$ cat src/rtl/cpu_pkg.sv
// Shared CPU definitions used by the ID-stage issue scoreboard.
package cpu_pkg;
    localparam int SB_NREG  = 32;
    localparam int SB_CNT_W = 2;
    localparam int SB_TOT_W = 7;

    typedef logic [SB_CNT_W-1:0] sb_cnt_t;
endpackage

$ cat src/rtl/sb_counter.sv
// One per-register in-flight write counter: saturating up/down with two independent decrements.
module sb_counter
    import cpu_pkg::*;
#(
    parameter int W = SB_CNT_W
) (
    input  logic         clk,
    input  logic         rst,
    input  logic         inc,
    input  logic         dec_a,
    input  logic         dec_b,
    output logic [W-1:0] count,
    output logic         at_max,
    output logic         underflow
);
    localparam logic [W+1:0] MAX_EXT = {2'b00, {W{1'b1}}};

    logic [W+1:0] up;
    logic [W+1:0] down;
    logic [W+1:0] diff;
    logic [W-1:0] count_next;

    // Wider intermediate so a double decrement below zero is detected instead of wrapping.
    always_comb begin
        up         = {2'b00, count} + {{(W+1){1'b0}}, inc};
        down       = {{(W+1){1'b0}}, dec_a} + {{(W+1){1'b0}}, dec_b};
        diff       = up - down;
        underflow  = down > up;
        count_next = count;
        if (underflow) begin
            count_next = '0;
        end else if (diff > MAX_EXT) begin
            count_next = {W{1'b1}};
        end else begin
            count_next = diff[W-1:0];
        end
    end

    assign at_max = (count == {W{1'b1}});

    always_ff @(posedge clk) begin
        if (!rst) begin
            count <= '0;
        end else begin
            count <= count_next;
        end
    end
endmodule

$ cat src/rtl/id_issue_scoreboard.sv
// ID-stage issue controller: tracks in-flight GPR writes and stalls ID on RAW,
// counter saturation or a full ID->EX FIFO.
module id_issue_scoreboard
    import cpu_pkg::*;
#(
    parameter int NREG  = SB_NREG,
    parameter int CNT_W = SB_CNT_W,
    parameter int TOT_W = SB_TOT_W
) (
    input  logic             clk,
    input  logic             rst,
    input  logic             id_valid,
    input  logic [4:0]       id_rs,
    input  logic [4:0]       id_rt,
    input  logic             id_use_rs,
    input  logic             id_use_rt,
    input  logic             id_reg_write,
    input  logic [4:0]       id_rw,
    input  logic             id_flush,
    input  logic             fifo_full,
    input  logic             wb_valid,
    input  logic [4:0]       wb_rw,
    input  logic             kill_valid,
    input  logic [4:0]       kill_rw,
    output logic             issue,
    output logic             stall,
    output logic [TOT_W-1:0] outstanding,
    output logic             err
);
    logic [NREG-1:0][CNT_W-1:0] cnt;
    logic [NREG-1:0]            at_max;
    logic [NREG-1:0]            underflow;

    logic rs_haz;
    logic rt_haz;
    logic sat_haz;
    logic hold;

    // r0 is hardwired zero, so it has no counter and can never hazard or underflow.
    assign cnt[0]       = '0;
    assign at_max[0]    = 1'b0;
    assign underflow[0] = 1'b0;

    for (genvar r = 1; r < NREG; r++) begin : g_cnt
        logic inc_r;
        logic wb_r;
        logic kill_r;

        assign inc_r  = issue && id_reg_write && (id_rw == 5'(r));
        assign wb_r   = wb_valid && (wb_rw == 5'(r));
        assign kill_r = kill_valid && (kill_rw == 5'(r));

        sb_counter #(.W(CNT_W)) u_cnt (
            .clk       (clk),
            .rst       (rst),
            .inc       (inc_r),
            .dec_a     (wb_r),
            .dec_b     (kill_r),
            .count     (cnt[r]),
            .at_max    (at_max[r]),
            .underflow (underflow[r])
        );
    end

    // A last pending writer retiring this cycle writes the GPR before the ID read, so it is not a hazard.
    always_comb begin
        rs_haz = id_use_rs && (id_rs != 5'd0) && (cnt[id_rs] != '0)
                 && !(wb_valid && (wb_rw == id_rs) && (cnt[id_rs] == CNT_W'(1)));
        rt_haz = id_use_rt && (id_rt != 5'd0) && (cnt[id_rt] != '0)
                 && !(wb_valid && (wb_rw == id_rt) && (cnt[id_rt] == CNT_W'(1)));
        sat_haz = id_reg_write && (id_rw != 5'd0) && at_max[id_rw]
                  && !((wb_valid && (wb_rw == id_rw)) || (kill_valid && (kill_rw == id_rw)));
        hold  = id_valid && !id_flush && (rs_haz || rt_haz || sat_haz || fifo_full);
        stall = !rst || hold;
        issue = rst && id_valid && !id_flush && !hold;
    end

    always_comb begin
        outstanding = '0;
        for (int i = 1; i < NREG; i++) begin
            outstanding = outstanding + TOT_W'(cnt[i]);
        end
    end

    always_ff @(posedge clk) begin
        if (!rst) begin
            err <= 1'b0;
        end else if (|underflow) begin
            err <= 1'b1;
        end
    end
endmodule

$ cat config.mk
export PLATFORM = asap7
export DESIGN_NAME = id_issue_scoreboard
export DESIGN_NICKNAME = d
export VERILOG_FILES = /design/src/rtl/cpu_pkg.sv /design/src/rtl/sb_counter.sv /design/src/rtl/id_issue_scoreboard.sv
export SDC_FILE = /design/constraint.sdc
export NUM_CORES = 1
export LEC_CHECK = 0
export ABC_CLOCK_PERIOD_IN_PS = 2070
export BUFFER_PORTS_ARGS = -buffer_cell BUFx2_ASAP7_75t_R
export CELL_PAD_IN_SITES_DETAIL_PLACEMENT = 1
export CELL_PAD_IN_SITES_GLOBAL_PLACEMENT = 1
export CORE_ASPECT_RATIO = 1.5
export CORE_MARGIN = 1.2
export CORE_UTILIZATION = 50
export CORNER = WC
export CTS_BUF_LIST = BUFx16f_ASAP7_75t_R
export DETAILED_ROUTE_END_ITERATION = 7
export GPL_TIMING_DRIVEN = 0
export PLACE_DENSITY_LB_ADDON = 0.1
export SLEW_MARGIN = 10
export SYNTH_ARGS = -nofsm -noshare
export SYNTH_HDL_FRONTEND = slang
export SYNTH_SLANG_ARGS = --single-unit
$ cat constraint.sdc
# times in ps, capacitances in fF
create_clock -name clk -period 2070 [get_ports clk]
set_input_delay 414 -clock clk [delete_from_list [all_inputs] [get_ports clk]]
set_output_delay 414 -clock clk [all_outputs]
set_load 1 [all_outputs]
$ cat asap7_excerpts/config.mk
# From asap7/config.mk (excerpt)
# The design's config.mk overrides what is set with ?=.
export DONT_USE_CELLS          = *x1p*_ASAP7* *xp*_ASAP7*
export DONT_USE_CELLS          += SDF* ICG*
export PLACE_DENSITY ?= 0.60
export MIN_ROUTING_LAYER       ?= M2
export MIN_CLK_ROUTING_LAYER   ?= M4
export MAX_ROUTING_LAYER       ?= M7
$ cat asap7_excerpts/tech.lef
# From asap7/lef/asap7_tech_1x_201209.lef (excerpt)
LAYER M2
  TYPE ROUTING ;
  DIRECTION HORIZONTAL ;
  WIDTH 0.018 ;
  PITCH 0.045 0.036 ;
END M2
LAYER M3
  TYPE ROUTING ;
  DIRECTION VERTICAL ;
  PITCH 0.036 ;
  WIDTH 0.018 ;
END M3
LAYER M4
  TYPE ROUTING ;
  DIRECTION HORIZONTAL ;
  PITCH 0.048 ;
  WIDTH 0.024 ;
END M4
LAYER M5
  TYPE ROUTING ;
  DIRECTION VERTICAL ;
  PITCH 0.048 ;
  WIDTH 0.024 ;
END M5
LAYER M6
  TYPE ROUTING ;
  DIRECTION HORIZONTAL ;
  PITCH 0.064 ;
  WIDTH 0.032 ;
END M6
LAYER M7
  TYPE ROUTING ;
  DIRECTION VERTICAL ;
  PITCH 0.064 ;
  WIDTH 0.032 ;
  TYPE ROUTING ;
  DIRECTION VERTICAL ;
END M7
# From asap7/lef/asap7sc7p5t_28_R_1x_220121a.lef (excerpt)
SITE asap7sc7p5t
  CLASS CORE ;
  SIZE 0.054 BY 0.270 ;
END asap7sc7p5t
$ cat asap7_excerpts/setRC.tcl
# From asap7/setRC.tcl (excerpt)
# kohm/um and fF/um, for estimates until the routed wires are extracted.
set_layer_rc -layer M2 -resistance 4.62311E-02 -capacitance 1.84542E-01
set_layer_rc -layer M3 -resistance 3.63251E-02 -capacitance 1.53955E-01
set_layer_rc -layer M4 -resistance 2.03083E-02 -capacitance 1.89434E-01
set_layer_rc -layer M5 -resistance 1.93005E-02 -capacitance 1.71593E-01
set_layer_rc -layer M6 -resistance 1.18619E-02 -capacitance 1.76146E-01
set_layer_rc -layer M7 -resistance 1.25311E-02 -capacitance 1.47030E-01
set_wire_rc -signal -resistance 3.23151E-02 -capacitance 1.73323E-01
set_wire_rc -clock -resistance 5.13971E-02 -capacitance 1.44549E-01
$ cat asap7_excerpts/cells.lib
/* Parts of the Liberty data used for synthesis and timing (excerpt, values as in the source).
   Cells: for some kinds of gate, the type with the most instances after synthesis of run 1. Some
   cells of the worst setup path after layout of run 1 are included. Delay tables are given for some
   arcs of that path, cut to the rows and columns near its slews and loads. Of an arc's conditions,
   only those that set its delay on the path are kept. Further tables are examples, with their first
   few index points only. All files have the units and conditions of the first. Everything else is
   left out. */
/* asap7/lib/NLDM/asap7sc7p5t_INVBUF_RVT_SS_nldm_220122.lib.gz */
library (asap7sc7p5t_INVBUF_RVT_SS_nldm_211120) {
  delay_model : table_lookup;
  capacitive_load_unit (1,ff);
  leakage_power_unit : "1pW";
  time_unit : "1ps";
  voltage_unit : "1V";
  input_threshold_pct_fall : 50;
  input_threshold_pct_rise : 50;
  nom_temperature : 100;
  nom_voltage : 0.63;
  output_threshold_pct_fall : 50;
  output_threshold_pct_rise : 50;
  slew_lower_threshold_pct_fall : 10;
  slew_lower_threshold_pct_rise : 10;
  slew_upper_threshold_pct_fall : 90;
  slew_upper_threshold_pct_rise : 90;
  operating_conditions (PVT_0P63V_100C) {
    process : 1;
    temperature : 100;
    voltage : 0.63;
  }
  lu_table_template (delay_template_7x7_x1) {
    variable_1 : input_net_transition;
    variable_2 : total_output_net_capacitance;
  }
  cell (BUFx2_ASAP7_75t_R) {
    area : 0.0729;
    pin (Y) {
      direction : output;
      function : "A";
      timing () {
        related_pin : "A";
        timing_sense : positive_unate;
        timing_type : combinational;
        cell_fall (delay_template_7x7_x1) {
          index_1 ("10, 20, 40");
          index_2 ("1.44, 2.88, 5.76");
          values ( \
            "29.3422, 33.9744, 41.8852", \
            "32.9584, 37.607, 45.5072", \
            "39.9892, 44.6455, 52.5143" \
          );
        }
      }
    }
    pin (A) {
      direction : input;
      capacitance : 0.5065;
      rise_capacitance : 0.5065;
      fall_capacitance : 0.506375;
    }
  }
  cell (INVx1_ASAP7_75t_R) {
    area : 0.04374;
    leakage_power () {
      value : 707.158;
    }
    pin (Y) {
      direction : output;
      function : "!A";
      timing () {
        related_pin : "A";
        timing_sense : negative_unate;
        timing_type : combinational;
        cell_fall (delay_template_7x7_x1) {
          index_1 ("10, 20, 40, 80");
          index_2 ("0.72, 1.44, 2.88");
          values ( \
            "10.0385, 13.475, 20.5114", \
            "13.3213, 17.2632, 24.2587", \
            "17.9629, 23.5335, 31.9242", \
            "24.2246, 32.2549, 44.0278" \
          );
        }
      }
    }
    pin (A) {
      direction : input;
      capacitance : 0.578766;
      rise_capacitance : 0.578766;
      fall_capacitance : 0.578112;
    }
  }
}
/* asap7/lib/NLDM/asap7sc7p5t_SEQ_RVT_SS_nldm_220123.lib */
library (asap7sc7p5t_SEQ_RVT_SS_nldm_220123) {
  lu_table_template (delay_template_7x7) {
    variable_1 : input_net_transition;
    variable_2 : total_output_net_capacitance;
  }
  cell (DFFHQNx1_ASAP7_75t_R) {
    area : 0.2916;
    pin (QN) {
      direction : output;
      function : "IQN";
      timing () {
        related_pin : "CLK";
        timing_sense : non_unate;
        timing_type : rising_edge;
        cell_fall (delay_template_7x7) {
          index_1 ("10, 20");
          index_2 ("5.76, 11.52");
          values ( \
            "111.196, 142.39", \
            "114.813, 145.952" \
          );
        }
      }
    }
    pin (CLK) {
      direction : input;
      capacitance : 0.446638;
      rise_capacitance : 0.446567;
      fall_capacitance : 0.446638;
    }
    pin (D) {
      direction : input;
      capacitance : 0.524726;
      rise_capacitance : 0.524726;
      fall_capacitance : 0.518657;
    }
    ff (IQN,IQNN) {
      clocked_on : "CLK";
      next_state : "!D";
    }
  }
}
/* asap7/lib/NLDM/asap7sc7p5t_SIMPLE_RVT_SS_nldm_211120.lib.gz */
library (asap7sc7p5t_SIMPLE_RVT_SS_nldm_211120) {
  lu_table_template (delay_template_7x7_x1) {
    variable_1 : input_net_transition;
    variable_2 : total_output_net_capacitance;
  }
  power_lut_template (power_template_7x7_x1) {
    variable_1 : input_transition_time;
    variable_2 : total_output_net_capacitance;
  }
  cell (AND4x1_ASAP7_75t_R) {
    area : 0.10206;
    leakage_power () {
      value : 1383.4;
    }
    pin (Y) {
      direction : output;
      function : "(A * B * C * D)";
      internal_power () {
        related_pin : "D";
        rise_power (power_template_7x7_x1) {
          index_1 ("5, 10, 20");
          index_2 ("0.72, 1.44, 2.88");
          values ( \
            "0.081929, 0.0841965, 0.0871479", \
            "0.080081, 0.0821348, 0.0851353", \
            "0.0773068, 0.0793927, 0.0822959" \
          );
        }
      }
    }
    pin (A) {
      direction : input;
      capacitance : 0.553061;
      rise_capacitance : 0.552403;
      fall_capacitance : 0.553061;
    }
    pin (B) {
      direction : input;
      capacitance : 0.510941;
      rise_capacitance : 0.510941;
      fall_capacitance : 0.502132;
    }
    pin (C) {
      direction : input;
      capacitance : 0.507309;
      rise_capacitance : 0.507309;
      fall_capacitance : 0.496968;
    }
    pin (D) {
      direction : input;
      capacitance : 0.526481;
      rise_capacitance : 0.526481;
      fall_capacitance : 0.514802;
    }
  }
  cell (FAx1_ASAP7_75t_R) {
    area : 0.20412;
    pin (CON) {
      direction : output;
      function : "(!A * !B) + (!A * !CI) + (!B * !CI)";
    }
    pin (SN) {
      direction : output;
      function : "(A * B * !CI) + (A * !B * CI) + (!A * B * CI) + (!A * !B * !CI)";
      timing () {
        related_pin : "A";
        timing_sense : positive_unate;
        timing_type : combinational;
        when : "(B * !CI)";
        cell_fall (delay_template_7x7_x1) {
          index_1 ("80, 160");
          index_2 ("1.44, 2.88");
          values ( \
            "99.1158, 143.252", \
            "115.385, 161.826" \
          );
        }
      }
    }
    pin (A) {
      direction : input;
      capacitance : 1.68142;
      rise_capacitance : 1.68142;
      fall_capacitance : 1.67812;
    }
    pin (B) {
      direction : input;
      capacitance : 1.83977;
      rise_capacitance : 1.83875;
      fall_capacitance : 1.83977;
    }
    pin (CI) {
      direction : input;
      capacitance : 1.3961;
      rise_capacitance : 1.3915;
      fall_capacitance : 1.3961;
    }
  }
  cell (NAND2x1_ASAP7_75t_R) {
    area : 0.08748;
    leakage_power () {
      value : 1019.9;
    }
    pin (Y) {
      direction : output;
      function : "(!A) + (!B)";
      internal_power () {
        related_pin : "B";
        rise_power (power_template_7x7_x1) {
          index_1 ("5, 10, 20");
          index_2 ("0.72, 1.44, 2.88");
          values ( \
            "0.154834, 0.159677, 0.1632", \
            "0.148475, 0.154539, 0.158739", \
            "0.143537, 0.146808, 0.152931" \
          );
        }
      }
    }
    pin (A) {
      direction : input;
      capacitance : 0.924899;
      rise_capacitance : 0.924899;
      fall_capacitance : 0.89242;
    }
    pin (B) {
      direction : input;
      capacitance : 0.924444;
      rise_capacitance : 0.924352;
      fall_capacitance : 0.924444;
    }
  }
  cell (NOR2x1_ASAP7_75t_R) {
    area : 0.08748;
    pin (Y) {
      direction : output;
      function : "(!A * !B)";
      timing () {
        related_pin : "B";
        timing_sense : negative_unate;
        timing_type : combinational;
        cell_fall (delay_template_7x7_x1) {
          index_1 ("40, 80, 160, 320");
          index_2 ("1.44, 2.88, 5.76");
          values ( \
            "25.8017, 33.9297, 48.0459", \
            "35.2207, 46.3748, 63.4005", \
            "48.4326, 64.1508, 87.6635", \
            "67.3051, 89.0294, 120.683" \
          );
        }
      }
    }
    pin (A) {
      direction : input;
      capacitance : 0.940205;
      rise_capacitance : 0.913092;
      fall_capacitance : 0.940205;
    }
    pin (B) {
      direction : input;
      capacitance : 0.955654;
      rise_capacitance : 0.955654;
      fall_capacitance : 0.953931;
    }
  }
}
The excerpt's cells in the synthesized netlist of run 1.
Instances and area: INVx1 (count 194, area 8.486 um2); NAND2x1 (count 112, area 9.798 um2); AND4x1 (count 107, area 10.920 um2); FAx1 (count 87, area 17.758 um2); BUFx2 (count 77, area 5.613 um2); DFFHQNx1 (count 63, area 18.371 um2); NOR2x1 (count 30, area 2.624 um2); other types (36) (count 750, area 89.477 um2); all cells (count 1420, area 163.048 um2).

Worst setup path after layout of run 1, arc by arc. With extracted wires. A load is pins plus wire; the timer also models wire resistance, so a delay can differ from the table's value at that load.

Path type: register to output. Clock arrival at the launching flip-flop: 70.3 ps.

Arc by arc: DFFHQNx1 (timing arc CLK->QN, edges rise->fall, input wire delay 0.0 ps, input slew 16.8 ps, fanout 5, load capacitance 7.93 fF, arc delay 123.7 ps); FAx1 (timing arc CI->CON, edges fall->rise, input wire delay 4.0 ps, input slew 108.5 ps, fanout 1, load capacitance 2.26 fF, arc delay 78.1 ps); FAx1 (timing arc CON->SN, edges rise->fall, input wire delay 0.0 ps, input slew 110.2 ps, fanout 1, load capacitance 0.69 fF, arc delay 35.5 ps); INVx1 (timing arc A->Y, edges fall->rise, input wire delay 0.1 ps, input slew 58.2 ps, fanout 1, load capacitance 1.89 fF, arc delay 34.6 ps); FAx1 (timing arc B->SN, edges rise->fall, input wire delay 0.1 ps, input slew 42.6 ps, fanout 1, load capacitance 1.87 fF, arc delay 102.3 ps); FAx1 (timing arc A->SN, edges fall->fall, input wire delay 0.2 ps, input slew 94.1 ps, fanout 1, load capacitance 1.73 fF, arc delay 110.6 ps); FAx1 (timing arc CI->SN, edges fall->fall, input wire delay 0.2 ps, input slew 89.3 ps, fanout 1, load capacitance 3.97 fF, arc delay 177.6 ps); FAx1 (timing arc A->CON, edges fall->rise, input wire delay 0.9 ps, input slew 188.7 ps, fanout 1, load capacitance 0.67 fF, arc delay 60.7 ps); FAx1 (timing arc CON->SN, edges rise->fall, input wire delay 0.0 ps, input slew 85.2 ps, fanout 1, load capacitance 0.63 fF, arc delay 31.6 ps); INVx1 (timing arc A->Y, edges fall->rise, input wire delay 0.0 ps, input slew 64.1 ps, fanout 1, load capacitance 1.47 fF, arc delay 32.6 ps); FAx1 (timing arc CI->SN, edges rise->fall, input wire delay 0.1 ps, input slew 38.6 ps, fanout 1, load capacitance 0.72 fF, arc delay 65.6 ps); INVx1 (timing arc A->Y, edges fall->rise, input wire delay 0.1 ps, input slew 41.8 ps, fanout 1, load capacitance 1.87 fF, arc delay 30.3 ps); FAx1 (timing arc B->SN, edges rise->rise, input wire delay 0.1 ps, input slew 37.5 ps, fanout 2, load capacitance 2.24 fF, arc delay 102.0 ps); NOR2x1 (timing arc B->Y, edges rise->fall, input wire delay 0.2 ps, input slew 124.8 ps, fanout 1, load capacitance 1.45 fF, arc delay 42.7 ps); FAx1 (timing arc CI->CON, edges fall->rise, input wire delay 0.1 ps, input slew 43.2 ps, fanout 2, load capacitance 1.64 fF, arc delay 51.1 ps); INVx1 (timing arc A->Y, edges rise->fall, input wire delay 0.1 ps, input slew 78.9 ps, fanout 1, load capacitance 1.73 fF, arc delay 34.3 ps); FAx1 (timing arc A->CON, edges fall->rise, input wire delay 0.1 ps, input slew 37.1 ps, fanout 3, load capacitance 3.27 fF, arc delay 71.0 ps); MAJx2 (timing arc B->Y, edges rise->rise, input wire delay 0.3 ps, input slew 122.6 ps, fanout 1, load capacitance 0.61 fF, arc delay 62.2 ps); INVx1 (timing arc A->Y, edges rise->fall, input wire delay 0.0 ps, input slew 17.3 ps, fanout 1, load capacitance 0.47 fF, arc delay 11.1 ps); AO32x1 (timing arc B1->Y, edges fall->fall, input wire delay 0.0 ps, input slew 9.8 ps, fanout 1, load capacitance 0.78 fF, arc delay 43.9 ps); BUFx2 (timing arc A->Y, edges fall->fall, input wire delay 0.1 ps, input slew 21.8 ps, fanout 1, load capacitance 0.63 fF, arc delay 31.0 ps); BUFx2 (timing arc A->Y, edges fall->fall, input wire delay 0.1 ps, input slew 10.9 ps, fanout 1, load capacitance 1.12 fF, arc delay 28.6 ps).

Data arrival time: 1438.3 ps. Required time: 1656.0 ps. Slack: 217.7 ps.

==> impl_metrics.env, run 1 <==
export IMPL_fin_crit_ps=1852
export IMPL_p_per_area_nw_per_um2=634
export IMPL_grt_pass1_wl_um=8150
export IMPL_hp_start="g_cnt[5].u_cnt.count[0]$_SDFF_PP0_"
export IMPL_end_kind="output pin"
export IMPL_drtAntennaViolNets=0
export IMPL_drc_errors=0
export IMPL_p_clk_share_pct=38.8
export IMPL_switchingPower_mw=0.0354
export IMPL_holdBufCountCts=0
export IMPL_finalHoldViolCount=0
export IMPL_syn_area_um2=163
export IMPL_gr_total_overflow=0
export IMPL_rsz0062_at_grt="false"
export IMPL_ctsResizeCount=0
export IMPL_syn_avg_cell_area_um2=0.115
export IMPL_rrSetupSlack_ps=776
export IMPL_first_pass_iters=4
export IMPL_crit_type="reg2out"
export IMPL_n_fill_cell=2450
export IMPL_path_max_fanout=5
export IMPL_start_kind="flip-flop"
export IMPL_place_hpwl_um=4780
export IMPL_setup_worst_path_start="g_cnt[26].u_cnt.count[1]$_SDFF_PP0_"
export IMPL_place_gp_congestion=0.696
export IMPL_finalClockSkew_ps=6.93
export IMPL_wl_m3_um=3130
export IMPL_switching_share_pct=32.1
export IMPL_drive_above_1_share_pct=34.6
export IMPL_setup_viol=0
export IMPL_holdPathStages=3
export IMPL_drt_m2_wl_um=1790
export IMPL_worst_pin_slew_ps=212
export IMPL_grt_pass1_vias=12907
export IMPL_synth_seq_area_share_pct=11.3
export IMPL_cts_tree="done"
export IMPL_die_area_um2=420
export IMPL_power_frac_seq_pct=27.2
export IMPL_layout_setup_ws_ps=218
export IMPL_die_w_um=17.1
export IMPL_wl_per_cell_um=3.54
export IMPL_yosysUniqueCellTypes=43
export IMPL_ys_ff_latch=63
export IMPL_clk_latency_ps=70
export IMPL_start_util_pct=50.8
export IMPL_synth_nets=1542
export IMPL_irDropWorstVdd_v=0.000392
export IMPL_synth_ff_type="DFFHQNx1"
export IMPL_synth_top_area_cell="DFFHQNx1"
export IMPL_viasPerCell=8.65
export IMPL_fin_crit_sh_pct=89.5
export IMPL_hold_end="g_cnt[5].u_cnt.count[0]$_SDFF_PP0_"
export IMPL_yosys_warnings=1
export IMPL_rr_worst_depth=18
export IMPL_r2r_end="err$_SDFFE_PN0P_"
export IMPL_multi_input_area_um2=129
export IMPL_synth_async_sr_flop_share_pct=0
export IMPL_cts_root_buf="BUFx16f"
export IMPL_totalWireLength_um=5750
export IMPL_synth_top_area_share_pct=11.3
export IMPL_status="finished clean"
export IMPL_fin_tns_setup_ps=0
export IMPL_arrival_ps=1438
export IMPL_diodes=0
export IMPL_path_clk_slew_ps=17
export IMPL_finalPower_mw=0.110
export IMPL_combPwrFrac_pct=33.9
export IMPL_grt_usage_pct=16.1
export IMPL_ios=45
export IMPL_syn_to_final_growth_pct=6.37
export IMPL_grt_max_degree=11
export IMPL_synth_top_cells_by_area="DFFHQNx1, FAx1, XNOR2x2"
export IMPL_synthCells=1420
export IMPL_htree_levels=3
export IMPL_final_common_cell="INVx1"
export IMPL_design_core_area_um2=321
export IMPL_seq_area_um2=18.4
export IMPL_via_count=14047
export IMPL_final_cell_mix="INVx1, NAND2x1, AND4x1, BUFx2, AND3x1"
export IMPL_cts_sinks=63
export IMPL_cts_setup_buffers=0
export IMPL_r2r_start="g_cnt[20].u_cnt.count[0]$_SDFF_PP0_"
export IMPL_required_ps=1656
export IMPL_rows=81
export IMPL_power_internal_mw=0.0724
export IMPL_wl_m4_um=607
export IMPL_post_place_ws_ps=307
export IMPL_relSlewSlack_pct=33.7
export IMPL_io_buffers=27
export IMPL_cts_buffers_inserted=9
export IMPL_cts_buffer_depth=2
export IMPL_first_iter_violations=345
export IMPL_max_freq_mhz=540
export IMPL_fp_dieH_um=24.5
export IMPL_p_leak_nw=2270
export IMPL_drv_slew=0
export IMPL_drv_cap=0
export IMPL_hp_class="reg2reg"
export IMPL_layout_nets=1580
worst max-delay path, stage by stage, from the launching register on:
cell      delay [ps]
DFFHQNx1         124
FAx1             114
INVx1             35
FAx1             102
FAx1             111
FAx1             178
FAx1              92
INVx1             33
FAx1              66
INVx1             30
FAx1             102
NOR2x1            43
FAx1              51
INVx1             34
FAx1              71
MAJx2             62
INVx1             11
AO32x1            44
BUFx2             31
BUFx2             29
how the worst max path moves through the flow:
stage	end	cells past startpoint
after floorplan	outstanding[6]	20
after global placement	outstanding[6]	19
after detailed placement	outstanding[6]	19
after CTS	outstanding[6]	19
after global routing	outstanding[6]	21
final	outstanding[6]	19
registers in the layout (all words and copies together), names as in the netlist:
register,cells
g_cnt.u_cnt.count,62
err,1
kinds of logic after synthesis:
family          count (synthesis)  share of synthesized area (%)
xor+xnor                      140                           13.8
flops                          63                           11.3
simple gates                  603                           35.3
compound gates                237                           18.8
buf+inv                       286                           9.67
fa+ha+maj                      91                           11.2
per-stage QoR:
stage | utilization, % | hold slack, ps | instances | instance area [µm²]
floorplan | - | 143 | 1420 | 163
global placement | 52.8 | 159 | 1609 | 170
detailed placement | 52.8 | 164 | 1609 | 170
CTS | 54.0 | 164 | 1623 | 173
global route | 54.0 | 174 | 1623 | 173
finish | 54.0 | 168 | 1623 | 173
cell type report:
cell class / count / share of cell area (%)
Buffer: 91 / 4.16
Clock buffer: 11 / 2.03
Clock inverter: 3 / 0.0925
Inverter: 195 / 4.93
Multi-Input combinational cell: 1071 / 74.3
Sequential cell: 63 / 10.6
Tap cell: 162 / 2.72
Timing Repair Buffer: 27 / 1.13
Yosys cell counts (4+ instances only):
cell type and count:
AND2x2 82, AND3x1 99, AND4x1 107, AND5x1 23, AO211x2 9, AO21x1 49
AO221x1 7, AOI211x1 20, AOI21x1 8, BUFx2 77, BUFx3 9, DFFHQNx1 63
FAx1 87, INVx1 194, MAJx2 4, NAND2x1 112, NAND3x1 4, NOR2x1 30
NOR3x1 23, OA211x2 65, OA21x2 32, OA31x2 16, OAI21x1 16, OR2x2 19
OR3x1 76, OR4x1 16, OR5x1 12, XNOR2x2 95, XOR2x2 44
metal layers:
layer / up-vias / global-route usage (%) / part of all wire, %
M3: 1008 / 37.2 / 54
M4: 126 / 3.74 / 11
M5: 2 / 4.44 / 3.9
M2: 8086 / 31.9 / 31
M7: - / 0 / 0
M1: 4825 / - / -
M6: 0 / 0 / 0
power by group through the flow:
stage | combinational (mW) | sequential, mW | clock, mW
after floorplan | 0.0292 | 0.0305 | 0
after global placement | 0.0364 | 0.0307 | 0
after detailed placement | 0.0366 | 0.0307 | 0
after CTS | 0.0367 | 0.0300 | 0.0427
after global routing | 0.0381 | 0.0300 | 0.0438
final | 0.0373 | 0.0300 | 0.0427
Note: power is estimated with default switching activity, not from simulation.
==> inputs of run 2 (changes only) <==
--- a/config.mk
+++ b/config.mk
@@ -16,7 +16,7 @@
 export CTS_BUF_LIST = BUFx16f_ASAP7_75t_R
 export DETAILED_ROUTE_END_ITERATION = 7
 export GPL_TIMING_DRIVEN = 0
-export PLACE_DENSITY_LB_ADDON = 0.1
+export PLACE_DENSITY = 0.93
 export SLEW_MARGIN = 10
 export SYNTH_ARGS = -nofsm -noshare
 export SYNTH_HDL_FRONTEND = slang
==> run 2 against run 1 <==
Sequential share of layout area barely moved; design area fell by 0.24%; first-iteration DRC count rose by 4.9%; worst setup slack improved by 29 ps; via count rose by 2.2%; final cell count rose by 0.12%; clock skew fell by 1.8 ps; flip-flop and latch count did not move; combinational power barely moved; global-route usage fell by 0.71 points; non-clock buffer count did not move; total power fell by 4.4%.
==> impl_metrics.env, run 2 (synthesized netlist as in run 1, its figures left out) <==
export IMPL_ios=45
export IMPL_regMostFlops="g_cnt.u_cnt.count"
export IMPL_first_iter_violations=362
export IMPL_fin_crit_ps=1824
export IMPL_crit_top_cell="FAx1"
export IMPL_irDropWorstVdd_v=0.000405
export IMPL_hp_start="g_cnt[5].u_cnt.count[0]$_SDFF_PP0_"
export IMPL_final_common_cell="INVx1"
export IMPL_arrival_ps=1410
export IMPL_holdPathStages=3
export IMPL_start_kind="flip-flop"
export IMPL_finalClockSkew_ps=5.11
export IMPL_via_count=14356
export IMPL_hold_end="g_cnt[5].u_cnt.count[0]$_SDFF_PP0_"
export IMPL_end_kind="output pin"
export IMPL_die_w_um=17.1
export IMPL_crit_type="reg2out"
export IMPL_drt_m2_wl_um=1440
export IMPL_rows=81
export IMPL_top_regs="g_cnt.u_cnt.count (62), err (1)"
export IMPL_start_util_pct=50.8
export IMPL_drv_slew=0
export IMPL_finalHoldWorstSlack_ps=165
export IMPL_syn_to_final_growth_pct=6.12
export IMPL_layout_nets=1580
export IMPL_gr_total_overflow=0
export IMPL_grt_max_degree=11
export IMPL_worst_pin_slew_ps=182
export IMPL_cts_buffers_inserted=9
export IMPL_die_area_um2=420
export IMPL_drc_errors=0
export IMPL_diodes=0
export IMPL_cts_buffer_depth=2
export IMPL_rrSetupSlack_ps=773
export IMPL_required_ps=1656
export IMPL_path_clk_slew_ps=16
export IMPL_htree_levels=3
export IMPL_grt_pass1_vias=13347
export IMPL_cts_tree="done"
export IMPL_drive_above_1_share_pct=34.6
export IMPL_status="finished clean"
export IMPL_r2r_start="g_cnt[20].u_cnt.count[0]$_SDFF_PP0_"
export IMPL_drv_cap=0
export IMPL_relSlewSlack_pct=43.1
export IMPL_max_freq_mhz=548
export IMPL_design_core_area_um2=321
export IMPL_fin_crit_sh_pct=88.1
export IMPL_cts_root_buf="BUFx16f"
export IMPL_fin_tns_setup_ps=0
export IMPL_grt_pass1_wl_um=7920
export IMPL_wl_per_cell_um=3.43
export IMPL_rsz0062_at_grt="false"
export IMPL_first_pass_iters=4
export IMPL_hp_class="reg2reg"
export IMPL_drtAntennaViolNets=0
export IMPL_holdBufCountCts=0
export IMPL_viasPerCell=8.83
export IMPL_setup_viol=0
export IMPL_clk_latency_ps=69
export IMPL_cts_setup_buffers=0
export IMPL_finalHoldViolCount=0
export IMPL_grt_usage_pct=15.4
export IMPL_rr_worst_depth=19
export IMPL_p_per_area_nw_per_um2=608
export IMPL_ctsResizeCount=0
export IMPL_wl_m3_um=2960
export IMPL_place_gp_congestion=0.715
export IMPL_path_max_fanout=6
export IMPL_crit_path_max_incr_delay_ps=122
export IMPL_p_leak_nw=2260
export IMPL_fp_dieH_um=24.5
export IMPL_cp_cell_sequence="INVx1 > FAx1 > FAx1 > INVx1 > FAx1 > FAx1 > INVx1 > FAx1 > INVx1 > FAx1 > INVx1 > FAx1 > NOR2x1 > FAx1 > INVx1 > FAx1 > MAJx2 > INVx1 > AO32x1 > BUFx2 > BUFx2"
export IMPL_critPathSlowestCell="DFFHQNx1"
export IMPL_finalPower_mw=0.105
export IMPL_place_hpwl_um=4620
export IMPL_io_buffers=27
export IMPL_wl_m4_um=756
export IMPL_r2r_end="err$_SDFFE_PN0P_"
export IMPL_largest_reg_flops=62
export IMPL_cts_sinks=63
export IMPL_final_cell_mix="INVx1, NAND2x1, AND4x1, BUFx2, AND3x1"
export IMPL_totalWireLength_um=5570
-- run 2: worst max-delay path: cells and delay by family (launching register included) --
family / cells / cell delay (ps)
compound gates: 1 / 44
buf+inv: 9 / 311
fa+ha+maj: 10 / 818
flops: 1 / 122
simple gates: 1 / 42
-- run 2: where the power goes --
part	leakage [nW]	switching, mW	total (mW)	internal, mW
Clock	68.2	0.0141	0.0380	0.0239
Combinational	2040	0.0205	0.0372	0.0146
Sequential	159	0.000619	0.0300	0.0292
-- run 2: cell type report --
cell class | instances | area [µm²]
plain buffers | 91 | 7.22
flip-flops and latches | 63 | 18.4
fillers | 2358 | 148
clock inverters | 7 | 0.394
well taps | 162 | 4.72
inverters | 195 | 8.54
clock buffers | 9 | 2.89
repair buffers | 27 | 1.97
multi-input cells | 1071 | 129
-- run 2: how the worst max path moves through the flow --
stage / startpoint / endpoint / slack [ps] / depth (start not counted)
2_1_floorplan: g_cnt[3].u_cnt.count[0]$_SDFF_PP0_ / outstanding[6] / 490 / 20
3_3_place_gp: g_cnt[3].u_cnt.count[0]$_SDFF_PP0_ / outstanding[6] / 350 / 21
3_5_place_dp: g_cnt[15].u_cnt.count[0]$_SDFF_PP0_ / outstanding[6] / 313 / 22
4_1_cts: g_cnt[15].u_cnt.count[0]$_SDFF_PP0_ / outstanding[6] / 236 / 22
5_1_grt: g_cnt[3].u_cnt.count[0]$_SDFF_PP0_ / outstanding[6] / 170 / 21
6_report: g_cnt[3].u_cnt.count[0]$_SDFF_PP0_ / outstanding[6] / 246 / 21
-- run 2: per-layer routing --
layer | track usage [%] | vias to the layer above | part of all wire, %
M2 | 28.3 | 7896 | 26
M3 | 34.8 | 1394 | 53
M1 | - | 4827 | -
M7 | 0 | - | 0.036
M6 | 0 | 2 | 0.018
M4 | 3.50 | 229 | 14
M5 | 7.64 | 8 | 7.4
-- run 2: stage by stage --
step / worst slack [ps] / util, % / area [µm²] / instances
after floorplan: 490 / - / 163 / 1420
after global placement: 350 / 52.8 / 170 / 1609
after detailed placement: 313 / 52.8 / 170 / 1609
after CTS: 236 / 53.9 / 173 / 1625
after global routing: 170 / 53.9 / 173 / 1625
final: 246 / 53.9 / 173 / 1625
==> inputs of run 3 (changes only) <==
--- a/config.mk
+++ b/config.mk
@@ -11,12 +11,12 @@
 export CELL_PAD_IN_SITES_GLOBAL_PLACEMENT = 1
 export CORE_ASPECT_RATIO = 1.5
 export CORE_MARGIN = 1.2
-export CORE_UTILIZATION = 50
+export CORE_UTILIZATION = 35
 export CORNER = WC
 export CTS_BUF_LIST = BUFx16f_ASAP7_75t_R
 export DETAILED_ROUTE_END_ITERATION = 7
 export GPL_TIMING_DRIVEN = 0
-export PLACE_DENSITY = 0.93
+export PLACE_DENSITY = 0.72
 export SLEW_MARGIN = 10
 export SYNTH_ARGS = -nofsm -noshare
 export SYNTH_HDL_FRONTEND = slang
==> run 3 against run 2 <==
Combinational power is 1% higher; critical path depth is 1 lower; fmax is 0.93% lower; clock power is 2% higher; total power is 1.1% higher; register-to-register slack worse by 23 ps; flip-flop and latch count stayed put; worst setup slack worse by 17 ps; hold slack worse by 5.4 ps; global-route usage is 3.3 points lower.
==> impl_metrics.env, run 3 (synthesized netlist as in run 1, its figures left out) <==
export IMPL_status="finished clean"
export IMPL_rows=97
export IMPL_cts_setup_buffers=0
export IMPL_gr_total_overflow=0
export IMPL_worstPathBufferInverterCount=8
export IMPL_layout_nets=1580
export IMPL_crit_top_cell="FAx1"
export IMPL_wl_per_cell_um=3.59
export IMPL_crit_type="reg2out"
export IMPL_irDropWorstVdd_v=0.000460
export IMPL_start_util_pct=35.5
export IMPL_place_hpwl_um=5010
export IMPL_largest_reg_flops=62
export IMPL_die_area_um2=577
export IMPL_drv_slew=0
export IMPL_drtAntennaViolNets=0
export IMPL_grt_usage_pct=12.1
export IMPL_path_clk_slew_ps=16
export IMPL_p_per_area_nw_per_um2=611
export IMPL_max_freq_mhz=543
export IMPL_final_common_cell="INVx1"
export IMPL_finalHoldViolCount=0
export IMPL_place_gp_congestion=0.640
export IMPL_cts_buffers_inserted=9
export IMPL_first_iter_violations=279
export IMPL_cp_cell_sequence="INVx1 > FAx1 > FAx1 > INVx1 > FAx1 > FAx1 > INVx1 > OA21x2 > FAx1 > INVx1 > FAx1 > NOR2x1 > FAx1 > INVx1 > FAx1 > MAJx2 > INVx1 > AO32x1 > BUFx2 > BUFx2"
export IMPL_final_cell_mix="INVx1, NAND2x1, AND4x1, BUFx2, AND3x1"
export IMPL_critPathSlowestCell="FAx1"
export IMPL_fin_crit_sh_pct=88.9
export IMPL_arrival_ps=1427
export IMPL_cts_root_buf="BUFx16f"
export IMPL_top_regs="g_cnt.u_cnt.count (62), err (1)"
export IMPL_rsz0062_at_grt="false"
export IMPL_htree_levels=3
export IMPL_start_kind="flip-flop"
export IMPL_drv_cap=0
export IMPL_fp_dieH_um=28.8
export IMPL_cts_buffer_depth=2
export IMPL_first_pass_iters=4
export IMPL_required_ps=1656
export IMPL_totalWireLength_um=5950
export IMPL_regMostFlops="g_cnt.u_cnt.count"
export IMPL_drive_above_1_share_pct=34.6
export IMPL_path_max_fanout=6
export IMPL_drc_errors=0
export IMPL_viasPerCell=8.53
export IMPL_finalClockSkew_ps=6.21
export IMPL_design_core_area_um2=460
export IMPL_rr_worst_depth=18
export IMPL_p_leak_nw=2260
export IMPL_fin_tns_setup_ps=0
export IMPL_relSlewSlack_pct=43.5
export IMPL_grt_max_degree=11
export IMPL_crit_path_max_incr_delay_ps=134
export IMPL_ctsResizeCount=0
export IMPL_fin_crit_ps=1841
export IMPL_die_w_um=20.0
export IMPL_final_util_pct=37.8
export IMPL_via_count=14139
export IMPL_critical_path_top_delay_family="adder cells"
export IMPL_syn_to_final_growth_pct=6.70
export IMPL_clk_latency_ps=70
export IMPL_diodes=0
export IMPL_hp_class="reg2reg"
export IMPL_holdBufCountCts=0
export IMPL_io_buffers=27
export IMPL_cts_tree="done"
export IMPL_cp_depth=20
export IMPL_grt_pass1_vias=12959
export IMPL_ios=45
export IMPL_end_kind="output pin"
export IMPL_worst_pin_slew_ps=181
export IMPL_cts_sinks=63
export IMPL_setup_viol=0
export IMPL_grt_pass1_wl_um=8330
export IMPL_holdPathStages=3
==> run 3: changes by cell type in the layout (fill, tap and decap cells not counted) <==
cell / before / now
INVx2: 5 / 4
INVx3: 1 / 2
==> run 3: where the power goes <==
group	switching [mW]	internal [mW]	total, mW
Clock	0.0147	0.0240	0.0387
Sequential	0.000621	0.0292	0.0300
Combinational	0.0210	0.0146	0.0377
Total	0.0363	0.0677	0.106
==> run 3: worst paths after layout <==
| kind | slack (ps) | start | end |
|---|---|---|---|
| hold / removal | 160 | g_cnt[5].u_cnt.count[0]$_SDFF_PP0_ | g_cnt[5].u_cnt.count[0]$_SDFF_PP0_ |
| setup reg to reg | 750 | g_cnt[20].u_cnt.count[0]$_SDFF_PP0_ | err$_SDFFE_PN0P_ |
| setup / recovery | 229 | g_cnt[3].u_cnt.count[0]$_SDFF_PP0_ | outstanding[6] |
| hold reg to reg | 160 | g_cnt[5].u_cnt.count[0]$_SDFF_PP0_ | g_cnt[5].u_cnt.count[0]$_SDFF_PP0_ |
==> run 3: stage by stage <==
step           instance area [µm²]  cells  power (mW)  hold slack, ps  worst slack [ps]
6_report                       174   1657       0.106             160               229
3_3_place_gp                   171   1641      0.0673             159               318
5_1_grt                        174   1657       0.108             166               149
2_1_floorplan                  163   1420      0.0596             143               490
3_5_place_dp                   171   1641      0.0676             159               302
4_1_cts                        174   1657       0.105             159               219
==> run 3: layer usage <==
metal | track usage, % | up-vias | wire length (µm)
M2 | 22.5 | 8107 | 1790
M5 | 3.35 | 2 | 224
M4 | 2.64 | 127 | 601
M7 | 0 | - | 0
M6 | 0 | 0 | 3
M1 | - | 4824 | -
M3 | 29.4 | 1079 | 3320
==> run 3: cell type report <==
class	count	area (µm²)
fill	2920	286
clock buffer	9	2.89
multi-input combinational	1071	129
clock inverter	7	0.408
tap	194	5.66
sequential	63	18.4
timing repair buffer	27	1.97
inverter	195	8.54
buffer	91	7.22
==> run 3: tightest hold or removal path: stages (launching register included) <==
cell      delay [ps]
DFFHQNx1          92
OA31x2            47
OAI21x1           14
AND4x1            25
